This run uses the ASAP7 PDK with modified .lib files. The gates' delay, capacitance and power values were changed, so the results differ from those of the original ASAP7. The other PDK files (.lef, .gds, wire RC) are unchanged.

[src/rtl/sbox_layer_sequencer.sv]
// Serializes one shared 6-bit S-box across every 6-bit chunk of a wide state word.
// Chunks are issued one per cycle, and results are tagged through a SBOX_LAT-deep delay line.
module sbox_layer_sequencer #(
  parameter int unsigned NUM_CHUNKS = 8,
  parameter int unsigned SBOX_LAT   = 0
) (
  input  logic                    clk,
  input  logic                    rst,
  input  logic                    in_valid,
  output logic                    in_ready,
  input  logic [6*NUM_CHUNKS-1:0] in_state,
  output logic [5:0]              sbox_a,
  input  logic [5:0]              sbox_b,
  output logic                    out_valid,
  input  logic                    out_ready,
  output logic [6*NUM_CHUNKS-1:0] out_state,
  output logic                    busy
);

  localparam int unsigned W  = 6 * NUM_CHUNKS;
  localparam int unsigned CW = (NUM_CHUNKS > 1) ? $clog2(NUM_CHUNKS) : 1;
  localparam logic [CW-1:0] LAST = CW'(NUM_CHUNKS - 1);

  typedef enum logic [1:0] {IDLE, ISSUE, DRAIN, DONE} state_t;

  state_t          state, state_nxt;
  logic [W-1:0]    in_reg;
  logic [W-1:0]    out_reg;
  logic [CW-1:0]   issue_cnt;
  logic [5:0]      chunk_sel;
  logic            issue_en;
  logic            cap_vld;
  logic [CW-1:0]   cap_idx;

  assign issue_en = (state == ISSUE);

  always_ff @(posedge clk) begin
    if (rst) state <= IDLE;
    else     state <= state_nxt;
  end

  always_comb begin
    state_nxt = state;
    case (state)
      IDLE:    if (in_valid && in_ready) state_nxt = ISSUE;
      ISSUE:   if (issue_cnt == LAST) state_nxt = (SBOX_LAT == 0) ? DONE : DRAIN;
      DRAIN:   if (cap_vld && cap_idx == LAST) state_nxt = DONE;
      DONE:    if (out_ready) state_nxt = IDLE;
      default: state_nxt = IDLE;
    endcase
  end

  always_comb begin
    in_ready  = (state == IDLE) && !rst;
    sbox_a    = issue_en ? chunk_sel : '0;
    out_valid = (state == DONE);
    busy      = (state != IDLE);
    out_state = out_reg;
  end

  always_comb begin
    chunk_sel = '0;
    for (int unsigned i = 0; i < NUM_CHUNKS; i++) begin
      if (issue_cnt == CW'(i)) chunk_sel = in_reg[6*i +: 6];
    end
  end

  always_ff @(posedge clk) begin
    if (rst) begin
      in_reg    <= '0;
      out_reg   <= '0;
      issue_cnt <= '0;
    end else begin
      if (in_valid && in_ready) in_reg <= in_state;
      if (issue_en && issue_cnt != LAST) issue_cnt <= issue_cnt + CW'(1);
      else                               issue_cnt <= '0;
      for (int unsigned i = 0; i < NUM_CHUNKS; i++) begin
        if (cap_vld && cap_idx == CW'(i)) out_reg[6*i +: 6] <= sbox_b;
      end
    end
  end

  // Each issue is tagged with its chunk index, so a capture lands SBOX_LAT cycles later.
  // The reset clears these tags, which drops every in-flight result.
  if (SBOX_LAT == 0) begin : g_nodl
    always_comb begin
      cap_vld = issue_en;
      cap_idx = issue_cnt;
    end
  end else begin : g_dl
    logic          dl_vld [SBOX_LAT];
    logic [CW-1:0] dl_idx [SBOX_LAT];

    always_ff @(posedge clk) begin
      if (rst) begin
        for (int unsigned k = 0; k < SBOX_LAT; k++) begin
          dl_vld[k] <= 1'b0;
          dl_idx[k] <= '0;
        end
      end else begin
        dl_vld[0] <= issue_en;
        dl_idx[0] <= issue_cnt;
        for (int unsigned k = 1; k < SBOX_LAT; k++) begin
          dl_vld[k] <= dl_vld[k-1];
          dl_idx[k] <= dl_idx[k-1];
        end
      end
    end

    always_comb begin
      cap_vld = dl_vld[SBOX_LAT-1];
      cap_idx = dl_idx[SBOX_LAT-1];
    end
  end

endmodule

[config.mk]
export PLATFORM = asap7
export DESIGN_NAME = sbox_layer_sequencer
export DESIGN_NICKNAME = d
export VERILOG_FILES = /design/src/rtl/sbox_layer_sequencer.sv
export SDC_FILE = /design/constraint.sdc
export NUM_CORES = 1
export LEC_CHECK = 0
export BUFFER_PORTS_ARGS = -buffer_cell BUFx3_ASAP7_75t_R
export CORE_MARGIN = 1.5
export CORE_UTILIZATION = 45
export CORNER = TC
export CTS_CLUSTER_DIAMETER = 30
export CTS_CLUSTER_SIZE = 12
export DETAILED_ROUTE_END_ITERATION = 10
export PLACE_DENSITY = 0.72
export RECOVER_POWER = 50
export SLEW_MARGIN = 10
export SYNTH_ARGS = -nofsm -noshare
export SYNTH_HDL_FRONTEND = slang
export SYNTH_SLANG_ARGS = --single-unit
export TC_NLDM_LIB_FILES = /design/modified/asap7sc7p5t_AO_RVT_TT_nldm_211120.lib /design/modified/asap7sc7p5t_INVBUF_RVT_TT_nldm_220122.lib /design/modified/asap7sc7p5t_OA_RVT_TT_nldm_211120.lib /design/modified/asap7sc7p5t_SIMPLE_RVT_TT_nldm_211120.lib /design/modified/asap7sc7p5t_SEQ_RVT_TT_nldm_220123.lib
export TNS_END_PERCENT = 20
[constraint.sdc]
# times in ps, capacitances in fF
create_clock -name clk -period 522 [get_ports clk]
set_input_delay 104.4 -clock clk [delete_from_list [all_inputs] [get_ports clk]]
set_output_delay 104.4 -clock clk [all_outputs]
set_load 10 [all_outputs]
[asap7_excerpts/config.mk]
# From asap7/config.mk (excerpt)
# The design's config.mk overrides what is set with ?=.
export DONT_USE_CELLS          = *x1p*_ASAP7* *xp*_ASAP7*
export DONT_USE_CELLS          += SDF* ICG*
export IO_PLACER_H             ?= M4
export IO_PLACER_V             ?= M5
export MIN_ROUTING_LAYER       ?= M2
export MIN_CLK_ROUTING_LAYER   ?= M4
export MAX_ROUTING_LAYER       ?= M7
[asap7_excerpts/tech.lef]
# From asap7/lef/asap7_tech_1x_201209.lef (excerpt)
LAYER M1
  TYPE ROUTING ;
  DIRECTION VERTICAL ;
  PITCH 0.036 ;
  WIDTH 0.018 ;
END M1
LAYER M2
  TYPE ROUTING ;
  DIRECTION HORIZONTAL ;
  WIDTH 0.018 ;
  PITCH 0.045 0.036 ;
END M2
LAYER M3
  TYPE ROUTING ;
  DIRECTION VERTICAL ;
  PITCH 0.036 ;
  WIDTH 0.018 ;
END M3
LAYER M4
  TYPE ROUTING ;
  DIRECTION HORIZONTAL ;
  PITCH 0.048 ;
  WIDTH 0.024 ;
END M4
LAYER M5
  TYPE ROUTING ;
  DIRECTION VERTICAL ;
  PITCH 0.048 ;
  WIDTH 0.024 ;
END M5
LAYER M6
  TYPE ROUTING ;
  DIRECTION HORIZONTAL ;
  PITCH 0.064 ;
  WIDTH 0.032 ;
END M6
LAYER M7
  TYPE ROUTING ;
  DIRECTION VERTICAL ;
  PITCH 0.064 ;
  WIDTH 0.032 ;
  TYPE ROUTING ;
  DIRECTION VERTICAL ;
END M7
# From asap7/lef/asap7sc7p5t_28_R_1x_220121a.lef (excerpt)
SITE asap7sc7p5t
  CLASS CORE ;
  SIZE 0.054 BY 0.270 ;
END asap7sc7p5t
[asap7_excerpts/setRC.tcl]
# From asap7/setRC.tcl (excerpt)
# Resistance in kohm and capacitance in fF, per um of wire. Final timing uses extracted values instead.
set_layer_rc -layer M2 -resistance 4.62311E-02 -capacitance 1.84542E-01
set_layer_rc -layer M3 -resistance 3.63251E-02 -capacitance 1.53955E-01
set_layer_rc -layer M4 -resistance 2.03083E-02 -capacitance 1.89434E-01
set_layer_rc -layer M5 -resistance 1.93005E-02 -capacitance 1.71593E-01
set_layer_rc -layer M6 -resistance 1.18619E-02 -capacitance 1.76146E-01
set_layer_rc -layer M7 -resistance 1.25311E-02 -capacitance 1.47030E-01
set_wire_rc -signal -resistance 3.23151E-02 -capacitance 1.73323E-01
set_wire_rc -clock -resistance 5.13971E-02 -capacitance 1.44549E-01
[asap7_excerpts/modified/cells.lib]
/* modified .lib: these are not the original PDK's values */
/* Excerpt of the modified library that the flow read. Cells: for some kinds of gate, the type with
   the most total area after synthesis of the first run. Some cells of the worst setup path after
   layout of the first run are included. Delay tables are given for some arcs of that path, cut to
   the rows and columns near its slews and loads. Where several tables fit an arc's edges, the
   slowest sets its delay; tables that set no delay on this path are left out. Further tables are
   examples, with their first few index points only. All files have the units and conditions of the
   first. Everything else is left out. */
/* /design/modified/asap7sc7p5t_AO_RVT_TT_nldm_211120.lib (modified) */
library (asap7sc7p5t_AO_RVT_TT_nldm_211120) {
  delay_model : table_lookup;
  capacitive_load_unit (1,ff);
  leakage_power_unit : "1pW";
  time_unit : "1ps";
  voltage_unit : "1V";
  input_threshold_pct_fall : 50;
  input_threshold_pct_rise : 50;
  nom_voltage : 0.7;
  output_threshold_pct_fall : 50;
  output_threshold_pct_rise : 50;
  slew_lower_threshold_pct_fall : 10;
  slew_lower_threshold_pct_rise : 10;
  slew_upper_threshold_pct_fall : 90;
  slew_upper_threshold_pct_rise : 90;
  lu_table_template (delay_template_7x7_x1) {
    variable_1 : input_net_transition;
    variable_2 : total_output_net_capacitance;
  }
  cell (AO21x1_ASAP7_75t_R) {
    area : 0.08748;
    leakage_power () {
      value : 77.6531;
    }
    pin (Y) {
      direction : output;
      function : "(A1 * A2) + (B)";
    }
    pin (A1) {
      direction : input;
      capacitance : 0.483742;
      rise_capacitance : 0.483742;
      fall_capacitance : 0.476307;
    }
    pin (A2) {
      direction : input;
      capacitance : 0.495917;
      rise_capacitance : 0.495917;
      fall_capacitance : 0.495561;
    }
    pin (B) {
      direction : input;
      capacitance : 0.496541;
      rise_capacitance : 0.491124;
      fall_capacitance : 0.496541;
    }
  }
  cell (AO32x1_ASAP7_75t_R) {
    area : 0.11664;
    pin (Y) {
      direction : output;
      function : "(A1 * A2 * A3) + (B1 * B2)";
      timing () {
        related_pin : "A2";
        timing_sense : positive_unate;
        timing_type : combinational;
        when : "(A1 * A3 * B1 * !B2)";
        cell_rise (delay_template_7x7_x1) {
          index_1 ("20, 40");
          index_2 ("0.72, 1.44");
          values ( \
            "17.8005, 20.3548", \
            "20.625, 23.2306" \
          );
        }
      }
    }
    pin (A1) {
      direction : input;
      capacitance : 0.437087;
      rise_capacitance : 0.433705;
      fall_capacitance : 0.437087;
    }
    pin (A2) {
      direction : input;
      capacitance : 0.362679;
      rise_capacitance : 0.362679;
      fall_capacitance : 0.359468;
    }
    pin (A3) {
      direction : input;
      capacitance : 0.404834;
      rise_capacitance : 0.404834;
      fall_capacitance : 0.401114;
    }
    pin (B1) {
      direction : input;
      capacitance : 0.385454;
      rise_capacitance : 0.385454;
      fall_capacitance : 0.385442;
    }
    pin (B2) {
      direction : input;
      capacitance : 0.348986;
      rise_capacitance : 0.348986;
      fall_capacitance : 0.344062;
    }
  }
}
/* /design/modified/asap7sc7p5t_INVBUF_RVT_TT_nldm_220122.lib (modified) */
library (asap7sc7p5t_INVBUF_RVT_TT_nldm_211120) {
  lu_table_template (delay_template_7x7_x1) {
    variable_1 : input_net_transition;
    variable_2 : total_output_net_capacitance;
  }
  cell (BUFx2_ASAP7_75t_R) {
    area : 0.0729;
    leakage_power () {
      value : 109.141;
    }
    pin (Y) {
      direction : output;
      function : "A";
    }
    pin (A) {
      direction : input;
      capacitance : 0.464823;
      rise_capacitance : 0.464823;
      fall_capacitance : 0.46478;
    }
  }
  cell (BUFx3_ASAP7_75t_R) {
    area : 0.08748;
    pin (Y) {
      direction : output;
      function : "A";
      timing () {
        related_pin : "A";
        timing_sense : positive_unate;
        timing_type : combinational;
        cell_rise (delay_template_7x7_x1) {
          index_1 ("10, 20");
          index_2 ("5.76, 11.52");
          values ( \
            "24.1962, 32.2387", \
            "27.5002, 35.4564" \
          );
        }
      }
    }
    pin (A) {
      direction : input;
      capacitance : 0.547743;
      rise_capacitance : 0.547743;
      fall_capacitance : 0.547722;
    }
  }
  cell (INVx1_ASAP7_75t_R) {
    area : 0.04374;
    leakage_power () {
      value : 45.0197;
    }
    pin (Y) {
      direction : output;
      function : "!A";
      timing () {
        related_pin : "A";
        timing_sense : negative_unate;
        timing_type : combinational;
        cell_fall (delay_template_7x7_x1) {
          index_1 ("160, 320");
          index_2 ("2.88, 5.76, 11.52, 23.04");
          values ( \
            "35.9361, 51.6199, 74.6247, 108.938", \
            "47.4539, 69.1159, 100.989, 147.767" \
          );
        }
      }
    }
    pin (A) {
      direction : input;
      capacitance : 0.52074;
      rise_capacitance : 0.52074;
      fall_capacitance : 0.520503;
    }
  }
}
/* /design/modified/asap7sc7p5t_OA_RVT_TT_nldm_211120.lib (modified) */
library (asap7sc7p5t_OA_RVT_TT_nldm_211120) {
  lu_table_template (delay_template_7x7_x1) {
    variable_1 : input_net_transition;
    variable_2 : total_output_net_capacitance;
  }
  power_lut_template (power_template_7x7_x1) {
    variable_1 : input_transition_time;
    variable_2 : total_output_net_capacitance;
  }
  cell (OA211x2_ASAP7_75t_R) {
    area : 0.11664;
    pin (Y) {
      direction : output;
      function : "(A1 * B * C) + (A2 * B * C)";
      timing () {
        related_pin : "C";
        timing_sense : positive_unate;
        timing_type : combinational;
        when : "(A1 * A2 * B)";
        cell_fall (delay_template_7x7_x1) {
          index_1 ("40, 80, 160");
          index_2 ("1.44, 2.88");
          values ( \
            "48.2808, 52.2268", \
            "62.1686, 66.1788", \
            "83.904, 88.3624" \
          );
        }
      }
    }
    pin (A1) {
      direction : input;
      capacitance : 0.434402;
      rise_capacitance : 0.429979;
      fall_capacitance : 0.434402;
    }
    pin (A2) {
      direction : input;
      capacitance : 0.460048;
      rise_capacitance : 0.459819;
      fall_capacitance : 0.460048;
    }
    pin (B) {
      direction : input;
      capacitance : 0.350493;
      rise_capacitance : 0.350493;
      fall_capacitance : 0.344919;
    }
    pin (C) {
      direction : input;
      capacitance : 0.359964;
      rise_capacitance : 0.359964;
      fall_capacitance : 0.352312;
    }
  }
  cell (OAI21x1_ASAP7_75t_R) {
    area : 0.11664;
    leakage_power () {
      value : 88.2536;
    }
    pin (Y) {
      direction : output;
      function : "(!A1 * !A2) + (!B)";
      internal_power () {
        related_pin : "B";
        when : "(!A1 * A2)";
        rise_power (power_template_7x7_x1) {
          index_1 ("5, 10, 20");
          index_2 ("0.72, 1.44");
          values ( \
            "0.459022, 0.463952", \
            "0.445651, 0.45458", \
            "0.439841, 0.44245" \
          );
        }
      }
    }
    pin (A1) {
      direction : input;
      capacitance : 0.990036;
      rise_capacitance : 0.990036;
      fall_capacitance : 0.976375;
    }
    pin (A2) {
      direction : input;
      capacitance : 0.847722;
      rise_capacitance : 0.847722;
      fall_capacitance : 0.847656;
    }
    pin (B) {
      direction : input;
      capacitance : 1.11311;
      rise_capacitance : 1.11121;
      fall_capacitance : 1.11311;
    }
  }
}
/* /design/modified/asap7sc7p5t_SIMPLE_RVT_TT_nldm_211120.lib (modified) */
library (asap7sc7p5t_SIMPLE_RVT_TT_nldm_211120) {
  lu_table_template (delay_template_7x7_x1) {
    variable_1 : input_net_transition;
    variable_2 : total_output_net_capacitance;
  }
  power_lut_template (power_template_7x7_x1) {
    variable_1 : input_transition_time;
    variable_2 : total_output_net_capacitance;
  }
  cell (AND2x2_ASAP7_75t_R) {
    area : 0.08748;
    leakage_power () {
      value : 74.893;
    }
    pin (Y) {
      direction : output;
      function : "(A * B)";
      timing () {
        related_pin : "A";
        timing_sense : positive_unate;
        timing_type : combinational;
        cell_rise (delay_template_7x7_x1) {
          index_1 ("5, 10, 20");
          index_2 ("1.44, 2.88, 5.76");
          values ( \
            "13.3427, 15.8031, 20.0777", \
            "14.1744, 16.6274, 20.9185", \
            "15.7595, 18.2083, 22.4885" \
          );
        }
      }
    }
    pin (A) {
      direction : input;
      capacitance : 0.531659;
      rise_capacitance : 0.531659;
      fall_capacitance : 0.517113;
    }
    pin (B) {
      direction : input;
      capacitance : 0.578954;
      rise_capacitance : 0.578627;
      fall_capacitance : 0.578954;
    }
  }
  cell (NAND2x1_ASAP7_75t_R) {
    area : 0.08748;
    leakage_power () {
      value : 52.0042;
    }
    pin (Y) {
      direction : output;
      function : "(!A) + (!B)";
      timing () {
        related_pin : "A";
        timing_sense : negative_unate;
        timing_type : combinational;
        cell_rise (delay_template_7x7_x1) {
          index_1 ("5, 10, 20");
          index_2 ("0.72, 1.44, 2.88");
          values ( \
            "9.96202, 12.8076, 18.3579", \
            "11.6088, 14.5478, 20.0796", \
            "15.1207, 18.0043, 23.6046" \
          );
        }
      }
      internal_power () {
        related_pin : "B";
        rise_power (power_template_7x7_x1) {
          index_1 ("5, 10");
          index_2 ("0.72, 1.44");
          values ( \
            "0.242369, 0.25201", \
            "0.232834, 0.240388" \
          );
        }
      }
    }
    pin (A) {
      direction : input;
      capacitance : 1.0595;
      rise_capacitance : 1.0595;
      fall_capacitance : 1.02075;
    }
    pin (B) {
      direction : input;
      capacitance : 1.05965;
      rise_capacitance : 1.05806;
      fall_capacitance : 1.05965;
    }
  }
  cell (NOR2x1_ASAP7_75t_R) {
    area : 0.08748;
    leakage_power () {
      value : 66.4709;
    }
    pin (Y) {
      direction : output;
      function : "(!A * !B)";
      timing () {
        related_pin : "A";
        timing_sense : negative_unate;
        timing_type : combinational;
        cell_rise (delay_template_7x7_x1) {
          index_1 ("5, 10");
          index_2 ("0.72, 1.44, 2.88");
          values ( \
            "9.49606, 12.3667, 18.0219", \
            "11.0345, 13.9278, 19.6124" \
          );
        }
      }
    }
    pin (A) {
      direction : input;
      capacitance : 1.08147;
      rise_capacitance : 1.04084;
      fall_capacitance : 1.08147;
    }
    pin (B) {
      direction : input;
      capacitance : 1.09855;
      rise_capacitance : 1.09855;
      fall_capacitance : 1.09589;
    }
  }
  cell (OR3x1_ASAP7_75t_R) {
    area : 0.08748;
    leakage_power () {
      value : 44.4539;
    }
    pin (Y) {
      direction : output;
      function : "(A) + (B) + (C)";
      timing () {
        related_pin : "A";
        timing_sense : positive_unate;
        timing_type : combinational;
        cell_rise (delay_template_7x7_x1) {
          index_1 ("5, 10, 20");
          index_2 ("0.72, 1.44, 2.88");
          values ( \
            "11.0429, 13.5829, 18.41", \
            "12.4337, 14.969, 19.8036", \
            "14.82, 17.3614, 22.2013" \
          );
        }
      }
    }
    pin (A) {
      direction : input;
      capacitance : 0.585594;
      rise_capacitance : 0.585594;
      fall_capacitance : 0.583518;
    }
    pin (B) {
      direction : input;
      capacitance : 0.547531;
      rise_capacitance : 0.536326;
      fall_capacitance : 0.547531;
    }
    pin (C) {
      direction : input;
      capacitance : 0.547815;
      rise_capacitance : 0.535563;
      fall_capacitance : 0.547815;
    }
  }
}
/* /design/modified/asap7sc7p5t_SEQ_RVT_TT_nldm_220123.lib (modified) */
library (asap7sc7p5t_SEQ_RVT_TT_nldm_220123) {
  lu_table_template (delay_template_7x7) {
    variable_1 : input_net_transition;
    variable_2 : total_output_net_capacitance;
  }
  power_lut_template (passive_power_template_7x1) {
    variable_1 : input_transition_time;
  }
  cell (DFFHQNx1_ASAP7_75t_R) {
    area : 0.2916;
    leakage_power () {
      value : 110.274;
    }
    pin (QN) {
      direction : output;
      function : "IQN";
      timing () {
        related_pin : "CLK";
        timing_sense : non_unate;
        timing_type : rising_edge;
        cell_rise (delay_template_7x7) {
          index_1 ("20, 40, 80");
          index_2 ("11.52, 23.04, 46.08");
          values ( \
            "84.3512, 122.242, 197.586", \
            "88.8482, 126.726, 202.073", \
            "95.0167, 132.897, 208.242" \
          );
        }
      }
    }
    pin (CLK) {
      direction : input;
      capacitance : 0.384536;
      rise_capacitance : 0.384318;
      fall_capacitance : 0.384536;
      internal_power () {
        when : "(!D * !QN)";
        fall_power (passive_power_template_7x1) {
          index_1 ("5, 10, 20");
          values ( \
            "0.751726, 0.747231, 0.739503" \
          );
        }
      }
    }
    pin (D) {
      direction : input;
      capacitance : 0.452646;
      rise_capacitance : 0.452646;
      fall_capacitance : 0.450122;
    }
    ff (IQN,IQNN) {
      clocked_on : "CLK";
      next_state : "!D";
    }
  }
}
Results with the modified .lib:
# Yosys cells after proc, flatten, opt, wreduce, memory -nomap -nowiden

Index checks and enable logic that the tools add are counted.

$add $sub $neg: 1
Equality and inequality tests: 15
Muxes and demuxes: 14
Bitwise operators: 1
Reduce and logical (&&, ||, !) cells: 17

Operator list:

| operator            | count |
|---|---|
| $mux 6              | 9 |
| $eq 3x3->1 const B  | 4 |
| $logic_and 1x1->1   | 11 |
| $mux 2              | 4 |
| $pmux 2 s4          | 1 |
| $eq 3x2->1 const B  | 2 |
| $ne 2x1->1 const B  | 3 |
| $eq 2x2->1 const B  | 2 |
| $reduce_and 4->1    | 1 |
| $add 3x1->3 const B | 1 |
| $eq 3x1->1 const B  | 1 |
| $logic_not 3->1     | 1 |
| $ne 3x3->1 const B  | 1 |
| $eq 2x1->1 const B  | 1 |
| $logic_not 2->1     | 1 |
| $ne 2x2->1 const B  | 1 |
| $reduce_bool 2->1   | 1 |
| $reduce_or 2->1     | 1 |
| $logic_not 1->1     | 1 |
| $not 1->1           | 1 |

Flip-flop bits (word level): 101
Bits of input ports: 58
Output and inout bits: 57
Logic and storage cells: 59

# Depth between registers and ports, before layout

Gate-level depths: netlist of the first run.

Word-level depth: 10
Mapped depth: 8
Depth with buffers taken out: 5

# Worst setup path after synthesis of the first run

No wires, ideal clock.

Path type: reg-to-output
Start point: reg issue_cnt[0], in the netlist cap_idx[0]
End point: out sbox_a[1]
Data arrival time: 210.5 ps
Setup slack: 207.1 ps
Cell stages (with the launch flop): 9
Buffers on the path: 3
Cell sequence: DFFHQNx1 BUFx6f BUFx3 OR2x2 OAI21x1 AO32x1 OR3x1 AO32x1 BUFx2

Cells in the longest elaborated chain, start to end: 10
Elaborated cells on any way between the ends: 17

RTL lines:

| item                     | line | text |
|---|---|---|
| start: declaration       | 29   | `logic [CW-1:0] issue_cnt;` |
| start signal: assignment | 75   | `if (issue_en && issue_cnt != LAST) issue_cnt <= issue_cnt + CW'(1);` |
| $logic_not 3->1          | 64   | `if (issue_cnt == CW'(i)) chunk_sel = in_reg[6*i +: 6];` |
| $mux 6 (7 in series)     | 64   |  |
| $mux 6 (*)               | 64   |  |
| $mux 6 (*)               | 55   | `sbox_a = issue_en ? chunk_sel : '0;` |
| end: declaration         | 12   | `output logic [5:0] sbox_a,` |

Mark *: on every way between the ends. The rest lies on a longest branch, timed or not.

# Worst setup path after layout of the first run

Start point: reg issue_cnt[0], in the netlist cap_idx[0]
End point: out sbox_a[2]

Same word-level chain as after synthesis.

# Use of the excerpt's cells after synthesis of the first run

Cells by type:

| library cell                  | count | total area (um^2) |
|---|---|---|
| DFFHQNx1                      | 101   | 29.452 |
| OAI21x1                       | 55    | 6.415 |
| OA211x2                       | 50    | 5.832 |
| NAND2x1                       | 44    | 3.849 |
| BUFx2                         | 49    | 3.572 |
| BUFx3                         | 35    | 3.062 |
| INVx1                         | 63    | 2.756 |
| AO21x1                        | 19    | 1.662 |
| OR3x1                         | 16    | 1.400 |
| AO32x1                        | 8     | 0.933 |
| AND2x2                        | 8     | 0.700 |
| NOR2x1                        | 4     | 0.350 |
| types not in the excerpt (14) | 89    | 9.637 |
| total                         | 541   | 69.620 |

# Slew, load and delay along the final worst setup path of the first run

Loads are pin plus wire capacitance. Wire resistance can move a delay away from a plain table lookup.

Path type: reg-to-output
Launch clock arrival: 64.0 ps

Arc by arc:

| library cell | arc       | edge in and out | input wire delay (ps) | slew at the input (ps) | fanout | load capacitance (fF) | cell delay (ps) | arrival at the output (ps) |
|---|---|---|---|---|---|---|---|---|
| DFFHQNx1     | CLK to QN | rise to rise    | 0.0                   | 25.9                   | 25     | 20.58                 | 112.8           | 176.8 |
| INVx1        | A to Y    | rise to fall    | 3.9                   | 165.0                  | 10     | 8.31                  | 61.7            | 242.4 |
| OA211x2      | C to Y    | fall to fall    | 1.1                   | 79.0                   | 1      | 1.01                  | 60.6            | 304.1 |
| AOI21x1      | B to Y    | fall to rise    | 0.0                   | 14.6                   | 1      | 0.91                  | 9.5             | 313.7 |
| AO32x1       | A2 to Y   | rise to rise    | 0.1                   | 21.5                   | 1      | 0.88                  | 18.5            | 332.3 |
| BUFx3        | A to Y    | rise to rise    | 0.1                   | 10.8                   | 1      | 10.19                 | 30.0            | 362.5 |

Data arrival time: 363.6 ps
Data required time: 417.6 ps
Setup slack: 54.0 ps

Results with the modified .lib:
==> run summary, run 1 <==
H-tree depth - 3
synth warn - 1
synth-to-layout area growth - 8.86%
vias - 4510
WL M3 - 631 um
worst hold endpoint - in_reg[46]$_SDFFE_PP0P_
Switching Fraction - 0.219
Tcrit/Tclk final - 0.897
DRT iter0 DRCs - 50
TritonCTS Sinks - 101
final wirelength - 1360 um
via/cell ratio - 6.70
Setup TNS Final - 0 ps
most common cell after layout, fill and taps aside - DFFHQNx1
Post-CTS Resized - 0
reg2reg end - in_reg[20]$_SDFFE_PP0P_
Post-DRT Antenna Nets - 0
Yosys top cell area share - 0.423
DIE WIDTH - 15.4 um
outcome - finished clean
core area - 151 um2
DRC - 0
clock tree buffer depth - 2
nets - 636
Hold Path Origin - in_reg[46]$_SDFFE_PP0P_
CP startpoint kind - flop
synthesized netlist cell count - 541
peak supply drop - 1.72 mV
synthesized area per cell - 0.129 um2
#FFs+latches synth - 101
Post-synth ARST share - 0
Clk Latency, worst-skew pair - 65 ps
Worst Setup End Kind - output port
mapped cell area - 69.6 um2
Root Buffer Master - BUFx4
wl on M2 - 551 um
die area - 238 um2
WS Path Type - reg2out
gp weighted congestion - 0.538
NetSw - 121 uW
critical path peak fanout - 25
most frequent cells in the layout - DFFHQNx1 (101), BUFx3 (68), INVx1 (64)
CTS buffer count - 9
skew final - 4.10 ps
Final setup viols - 0
cell count of the worst hold path - 2
hold-fix buffers at CTS - 0
Seq pwr share - 0.601
FF-to-FF Start - state[1]$_SDFFE_PP0P_
Tightest Pin Transition - 254 ps
Placed Cells - 657
max-cap viol count - 0
DR WL/cell - 2.02 um
Port Buffers - 114
Post-DP HPWL - 1020 um
Fin. Hold Viols - 0
Initial Util - 0.461
row cnt - 45
layout cell share with drive strength beyond 1 - 0.448
Syn Nets - 599
RSZ-0062 raised after global routing - no
r2r worst-path depth - 6
I/O Pins - 115
Req. time, crit path - 418 ps
power per cell area - 7320 mW/mm2
1st-pass router iterations - 4
r2r setup slk - 122 ps
gr usage total - 0.0685
post-layout min period - 468 ps
library cells used by synthesis - 26
CTS tree - built
clock-pin slew on the worst setup and hold paths - 26 ps
Final Instance Count excl. Fillers - 673
DIE HEIGHT - 15.4 um
Worst Hold Class - reg2reg
top cells by area, synth - DFFHQNx1 (42%), OAI21x1 (9.2%), OA211x2 (8.4%)
Top FF cell, synth - DFFHQNx1
max-slew violations - 0
Arrival @ worst endpoint - 364 ps
dominant cell type by area after synthesis - DFFHQNx1
combinational power share - 0.171
largest net degree at the start of global routing - 52
first-pass GRT wire length - 2150 um
vias in the first global route - 4334
Rel. slew slack - 0.206
routed length on M4 - 118 um
n_diodes - 0
Leak - 44.0 nW
Int Power - 433 uW
Seq/Total Area, Yosys - 0.423
postcts setup bufs - 0
GRT overflow - 0
Clock Power Share - 0.228
DR top layer - M5
fmax - 2140 MHz
-- worst max-delay path, cell delays in order, from the launching register on --
cell      delay, ps
DFFHQNx1        113
INVx1            62
OA211x2          61
AOI21x1          10
AO32x1           19
BUFx3            30
-- power groups by stage --
| stage | Combinational (mW) | Clock, mW | Sequential [mW] |
|---|---|---|---|
| global placement | 0.0954 | 0 | 0.346 |
| floorplan | 0.0789 | 0 | 0.343 |
| global route | 0.0988 | 0.135 | 0.334 |
| finish | 0.0949 | 0.126 | 0.333 |
| CTS | 0.0964 | 0.128 | 0.333 |
| detailed placement | 0.0963 | 0 | 0.346 |
-- cells by family after synthesis --
family | count (synthesis) | synth area share
flops | 101 | 0.423
buf+inv | 159 | 0.155
simple gates | 91 | 0.119
compound gates | 190 | 0.303
-- worst max path at each step --
stage | cells after the start | slack (ps) | end | from
floorplan | 8 | 207 | sbox_a[1] | cap_idx[0]$_SDFF_PP0_
global placement | 4 | 111 | out_state[1]$_SDFFE_PP0P_ | rst
detailed placement | 4 | 109 | out_state[4]$_SDFFE_PP0P_ | rst
CTS | 6 | 56 | sbox_a[1] | cap_idx[0]$_SDFF_PP0_
global route | 5 | 34 | sbox_a[2] | cap_idx[0]$_SDFF_PP0_
finish | 5 | 54 | sbox_a[2] | cap_idx[0]$_SDFF_PP0_
-- final cells by class --
cell class              instances  area (um2)
clock inverters                 6       0.787
inverters                      67        3.00
well taps                      90        2.62
flip-flops and latches        101        29.5
fillers                       846        75.1
repair buffers                118        9.59
multi-input cells             281        29.3
clock buffers                  10       0.991
-- per-stage QoR --
stage,hold WS [ps],total power [mW],area [um2],setup slack [ps],utilization
finish,56.4,0.554,75.8,54.0,0.502
global route,51.8,0.567,75.8,33.8,0.502
CTS,54.0,0.558,76.7,56.3,0.508
detailed placement,57.1,0.442,74.9,109,0.496
global placement,56.7,0.441,74.9,111,0.496
floorplan,55.6,0.422,69.6,207,-
-- synthesized netlist by cell type, types with 6 or more instances --
library cell,count
DFFHQNx1,101
INVx1,63
OAI21x1,55
OA211x2,50
OA21x2,50
BUFx2,49
NAND2x1,44
BUFx3,35
AO21x1,19
OR3x1,16
OR2x2,9
AND2x2,8
AO32x1,8
BUFx6f,6
-- routing by layer --
metal / track usage / up-vias
M1: - / 1830
M2: 0.153 / 2364
M3: 0.131 / 256
M4: 0.0239 / 60
M5: 0.0256 / 0
M6: 0 / 0
M7: 0 / -
Power figures use the tool's default switching activity.
==> run 2, diff against run 1 <==
--- a/config.mk
+++ b/config.mk
@@ -12,6 +12,8 @@
 export CTS_CLUSTER_DIAMETER = 30
 export CTS_CLUSTER_SIZE = 12
 export DETAILED_ROUTE_END_ITERATION = 10
+export GPL_TIMING_DRIVEN = 0
+export MAX_ROUTING_LAYER = M5
 export PLACE_DENSITY = 0.72
 export RECOVER_POWER = 50
 export SLEW_MARGIN = 10
Results with the modified .lib:
==> run summary, run 2 (synthesis results as in run 1) <==
Post-CTS Resized - 0 (unchanged)
TritonCTS Sinks - 101 (unchanged)
critical path peak fanout - 10 (was 25)
Port Buffers - 113 (was 114)
hold-fix buffers at CTS - 0 (unchanged)
Largest delay share family, worst path - buffers and inverters (was flip-flops)
gr usage total - 0.0989 (was 0.0685)
Placed Cells - 744 (was 657)
clock-pin slew on the worst setup and hold paths - 28 ps (was 26 ps)
synth-to-layout area growth - 19.2% (was 8.86%)
DR WL/cell - 1.95 um (was 2.02 um)
wl on M2 - 609 um (was 551 um)
1st-pass router iterations - 3 (was 4)
Worst Setup End Kind - output port (unchanged)
core area - 151 um2 (unchanged)
most common cell after layout, fill and taps aside - BUFx3 (was DFFHQNx1)
I/O Pins - 115 (unchanged)
max-slew violations - 0 (unchanged)
gp weighted congestion - 0.611 (was 0.538)
WL M3 - 698 um (was 631 um)
power per cell area - 6900 mW/mm2 (was 7320 mW/mm2)
Root Buffer Master - BUFx4 (unchanged)
skew final - 4.49 ps (was 4.10 ps)
Tightest Pin Transition - 69.1 ps (was 254 ps)
nets - 723 (was 636)
n_diodes - 0 (unchanged)
Setup TNS Final - 0 ps (unchanged)
fmax - 2390 MHz (was 2140 MHz)
final wirelength - 1490 um (was 1360 um)
CTS tree - built (unchanged)
WS Path Type - reg2out (unchanged)
Crit path buffers/inverters - 4 (was 2)
Initial Util - 0.461 (unchanged)
die area - 238 um2 (unchanged)
DIE HEIGHT - 15.4 um (unchanged)
Fin. Hold Viols - 0 (unchanged)
GRT overflow - 0 (unchanged)
Post-DRT Antenna Nets - 0 (unchanged)
first-pass GRT wire length - 2360 um (was 2150 um)
Worst path max stage delay - 47 ps (was 113 ps)
clock tree buffer depth - 2 (unchanged)
largest net degree at the start of global routing - 18 (was 52)
vias in the first global route - 4822 (was 4334)
H-tree depth - 3 (unchanged)
RSZ-0062 raised after global routing - no (unchanged)
DRC - 0 (unchanged)
max-cap viol count - 0 (unchanged)
DIE WIDTH - 15.4 um (unchanged)
outcome - finished clean (unchanged)
Final Instance Count excl. Fillers - 760 (was 673)
Rel. slew slack - 0.784 (was 0.206)
routed length on M4 - 116 um (was 118 um)
post-layout min period - 418 ps (was 468 ps)
via/cell ratio - 6.45 (was 6.70)
Tcrit/Tclk final - 0.800 (was 0.897)
peak supply drop - 1.89 mV (was 1.72 mV)
row cnt - 45 (unchanged)
most frequent cells in the layout - BUFx3 (129), DFFHQNx1 (101), BUFx2 (74) (was DFFHQNx1 (101), BUFx3 (68), INVx1 (64))
CP startpoint kind - flop (unchanged)
Req. time, crit path - 418 ps (about the same)
Post-DP HPWL - 1180 um (was 1020 um)
vias - 4904 (was 4510)
CTS buffer count - 9 (unchanged)
Arrival @ worst endpoint - 313 ps (was 364 ps)
critical path's slowest cell - DFFHQNx1 (unchanged)
Clk Latency, worst-skew pair - 66 ps (was 65 ps)
postcts setup bufs - 0 (unchanged)
Leak - 55.9 nW (was 44.0 nW)
Hold Slack - 54.9 ps (was 56.4 ps)
Cell Chain, Critical Path - BUFx6f -> BUFx3 -> OR2x2 -> OAI21x1 -> AO32x1 -> OR3x1 -> AO32x1 -> BUFx2 -> BUFx3 (was INVx1 -> OA211x2 -> AOI21x1 -> AO32x1 -> BUFx3)
Worst Hold Class - in2reg (was reg2reg)
layout cell share with drive strength beyond 1 - 0.516 (was 0.448)
DRT iter0 DRCs - 135 (was 50)
Final setup viols - 0 (unchanged)
[run 2: metrics by stage]
step	utilization	power [mW]	area [um2]	setup WS, ps
global placement	0.544	0.451	82.1	178
finish	0.550	0.572	83.0	104
global route	0.550	0.586	83.0	90.4
floorplan	-	0.422	69.6	207
detailed placement	0.544	0.452	82.1	179
CTS	0.555	0.577	83.8	102
[run 2: where the power goes]
part | internal, mW | leakage [nW] | switching (mW)
sequential | 0.322 | 10.8 | 0.0101
clock | 0.0649 | 1.69 | 0.0701
combinational | 0.0615 | 43.3 | 0.0437
[run 2: worst register-to-register path: stages (launching register included)]
cell      delay, ps
DFFHQNx1         42
BUFx2            29
NAND2x1          27
NOR2x2           15
NAND2x1          29
BUFx2            48
BUFx2            45
OA21x2           28
[run 2: cell type report]
type | instances | area [um2]
Sequential cell | 101 | 29.5
Fill cell | 841 | 67.9
Tap cell | 90 | 2.62
Multi-Input combinational cell | 281 | 29.2
Clock buffer | 10 | 1.12
Timing Repair Buffer | 113 | 9.89
Clock inverter | 6 | 0.554
Buffer | 92 | 7.09
Inverter | 67 | 3.02
[run 2: worst paths after layout]
path	depth (start not counted)	slack, ps	start	to
worst min register to register	2	56	in_reg[6]$_SDFFE_PP0P_	in_reg[6]$_SDFFE_PP0P_
worst max-delay path	9	104	cap_idx[0]$_SDFF_PP0_	sbox_a[1]
worst min-delay path	3	55	out_ready	state[1]$_SDFFE_PP0P_
worst max register to register	7	248	state[1]$_SDFFE_PP0P_	in_reg[23]$_SDFFE_PP0P_
[run 2: per-layer routing]
layer  part of all wire  up-vias  track usage
M7                    0        -            -
M3                 0.47      235        0.149
M5                0.041        0       0.0245
M1                    -     2004            -
M6                    0        0            -
M2                 0.41     2605        0.169
M4                0.078       60       0.0286
==> run 3, diff against run 2 <==
--- a/config.mk
+++ b/config.mk
@@ -14,7 +14,7 @@
 export DETAILED_ROUTE_END_ITERATION = 10
 export GPL_TIMING_DRIVEN = 0
 export MAX_ROUTING_LAYER = M5
-export PLACE_DENSITY = 0.72
+export PLACE_DENSITY = 0.74
 export RECOVER_POWER = 50
 export SLEW_MARGIN = 10
 export SYNTH_ARGS = -nofsm -noshare
==> constraint.sdc (replaced) <==
# times in ps, capacitances in fF
create_clock -name clk -period 374 [get_ports clk]
set_input_delay 74.8 -clock clk [delete_from_list [all_inputs] [get_ports clk]]
set_output_delay 74.8 -clock clk [all_outputs]
set_load 10 [all_outputs]
Results with the modified .lib:
==> run summary, run 3 (synthesis results as in run 1) <==
outcome - finished clean (unchanged)
DRC - 0 (unchanged)
Rel. slew slack - 0.805 (was 0.784)
post-layout min period - 365 ps
CTS buffer count - 9 (unchanged)
skew final - 3.13 ps (was 4.49 ps)
Setup TNS Final - 0 ps (unchanged)
Port Buffers - 113 (unchanged)
RSZ-0062 raised after global routing - yes (was no)
H-tree depth - 3 (unchanged)
Cell Chain, Critical Path - BUFx6f -> BUFx12f -> OR2x2 -> OAI21x1 -> AO32x1 -> OR3x1 -> AO32x1 -> BUFx3 -> BUFx6f (was BUFx6f -> BUFx3 -> OR2x2 -> OAI21x1 -> AO32x1 -> OR3x1 -> AO32x1 -> BUFx2 -> BUFx3)
Leak - 57.9 nW (was 55.9 nW)
peak supply drop - 2.71 mV (was 1.89 mV)
pre-CTS WS - 61.2 ps (was 179 ps)
I/O Pins - 115 (unchanged)
synth-to-layout area growth - 20.9% (was 19.2%)
Final setup viols - 0 (unchanged)
Arrival @ worst endpoint - 290 ps (was 313 ps)
Req. time, crit path - 299 ps (was 418 ps)
DIE HEIGHT - 15.4 um (unchanged)
die area - 238 um2 (unchanged)
Tightest Pin Transition - 62.4 ps (was 69.1 ps)
DIE WIDTH - 15.4 um (unchanged)
r2r setup slk - 96 ps (was 248 ps)
layout cell share with drive strength beyond 1 - 0.524 (was 0.516)
fin worst setup slack - 9.48 ps (was 104 ps)
fmax - 2740 MHz
n_diodes - 0 (unchanged)
Post-DP HPWL - 1190 um (was 1180 um)
clock-pin slew on the worst setup and hold paths - 25 ps (was 28 ps)
Post-DRT Antenna Nets - 0 (unchanged)
Fin. Hold Viols - 0 (unchanged)
final wirelength - 1470 um (was 1490 um)
Initial Util - 0.461 (unchanged)
nets - 728 (was 723)
via/cell ratio - 6.46 (was 6.45)
Worst Setup End Kind - output port (unchanged)
hold-fix buffers at CTS - 0 (unchanged)
gp weighted congestion - 0.602 (was 0.611)
most frequent cells in the layout - BUFx3 (129), DFFHQNx1 (100), BUFx2 (72) (was BUFx3 (129), DFFHQNx1 (101), BUFx2 (74))
vias in the first global route - 4749 (was 4822)
vias - 4933 (was 4904)
Worst Hold Class - in2reg (unchanged)
critical path peak fanout - 9 (was 10)
most common cell after layout, fill and taps aside - BUFx3 (unchanged)
core area - 151 um2 (unchanged)
CP startpoint kind - flop (unchanged)
Hold Slack - 27.5 ps (was 54.9 ps)
max-slew violations - 0 (unchanged)
Clk Latency, worst-skew pair - 65 ps (was 66 ps)
DR WL/cell - 1.93 um (was 1.95 um)
row cnt - 45 (unchanged)
largest net degree at the start of global routing - 16 (was 18)
clock tree buffer depth - 2 (unchanged)
TritonCTS Sinks - 101 (unchanged)
GRT overflow - 0 (unchanged)
1st-pass router iterations - 3 (unchanged)
WS Path Type - reg2out (unchanged)
Root Buffer Master - BUFx4 (unchanged)
CTS tree - built (unchanged)
DRT iter0 DRCs - 82 (was 135)
critical path's slowest cell - DFFHQNx1 (unchanged)
max-cap viol count - 0 (unchanged)
Worst path max stage delay - 47 ps (about the same)
first-pass GRT wire length - 2360 um (about the same)
gr usage total - 0.0987 (was 0.0989)
Tcrit/Tclk final - 0.975
power per cell area - 9890 mW/mm2 (was 6900 mW/mm2)
[run 3: changes by cell type in the layout (fill, tap and decap cells not counted), moves of 2 or more]
cell	delta
BUFx10	+2
BUFx6f	+4
BUFx4f	+2
BUFx2	-2
INVx6	-2
INVx4	-2
[run 3: layout make-up]
type	instances	area [um2]
clock inverter	2	0.146
fill	815	66.7
buffer	92	7.44
timing repair buffer	118	10.5
tap	90	2.62
inverter	67	3.03
multi-input combinational	281	29.3
clock buffer	13	1.71
sequential	101	29.5
[run 3: metrics by stage]
step                instance area (um2)   util  instances  power, mW
global route                       84.2  0.558        764      0.851
finish                             84.2  0.558        764      0.832
floorplan                          69.6      -        541      0.589
CTS                                84.4  0.559        762      0.834
detailed placement                 82.1  0.544        744      0.631
global placement                   82.1  0.544        744      0.630
[run 3: power breakdown]
| group | total (mW) | switching (mW) | internal (mW) |
|---|---|---|---|
| clock network | 0.217 | 0.0892 | 0.128 |
| registers | 0.463 | 0.0139 | 0.450 |
| logic | 0.152 | 0.0616 | 0.0902 |
| total | 0.832 | 0.165 | 0.668 |
[run 3: layer usage]
layer / wire [um] / up-vias / global-route usage / share of wire
M7: 0 / - / - / 0
M6: 0 / 0 / - / 0
M5: 67 / 0 / 0.0313 / 0.045
M4: 117 / 59 / 0.0226 / 0.079
M3: 670 / 241 / 0.144 / 0.45
M2: 618 / 2620 / 0.174 / 0.42
M1: - / 2013 / - / -
[run 3: final timing paths]
| check | from | to | cells after the start |
|---|---|---|---|
| worst max-delay path | cap_idx[0]$_SDFF_PP0_ | sbox_a[5] | 9 |
| worst min-delay path | out_ready | state[1]$_SDFFE_PP0P_ | 3 |
| worst max register to register | state[0]$_SDFFE_PP0P_ | in_reg[18]$_SDFFE_PP0P_ | 7 |
| worst min register to register | in_reg[43]$_SDFFE_PP0P_ | in_reg[43]$_SDFFE_PP0P_ | 2 |
[run 3: timing repair]
item	CTS	global route
resized for setup	4	12
setup endpoints to repair	5	6
hold endpoints to repair	0	0
pin swaps	0	1
setup buffers	3	2
[run 3: critical path, delay by kind of cell, from the launching register on]
| family | cells | cell delay (ps) |
|---|---|---|
| simple gates | 2 | 40 |
| flops | 1 | 47 |
| buf+inv | 4 | 81 |
| compound gates | 3 | 53 |
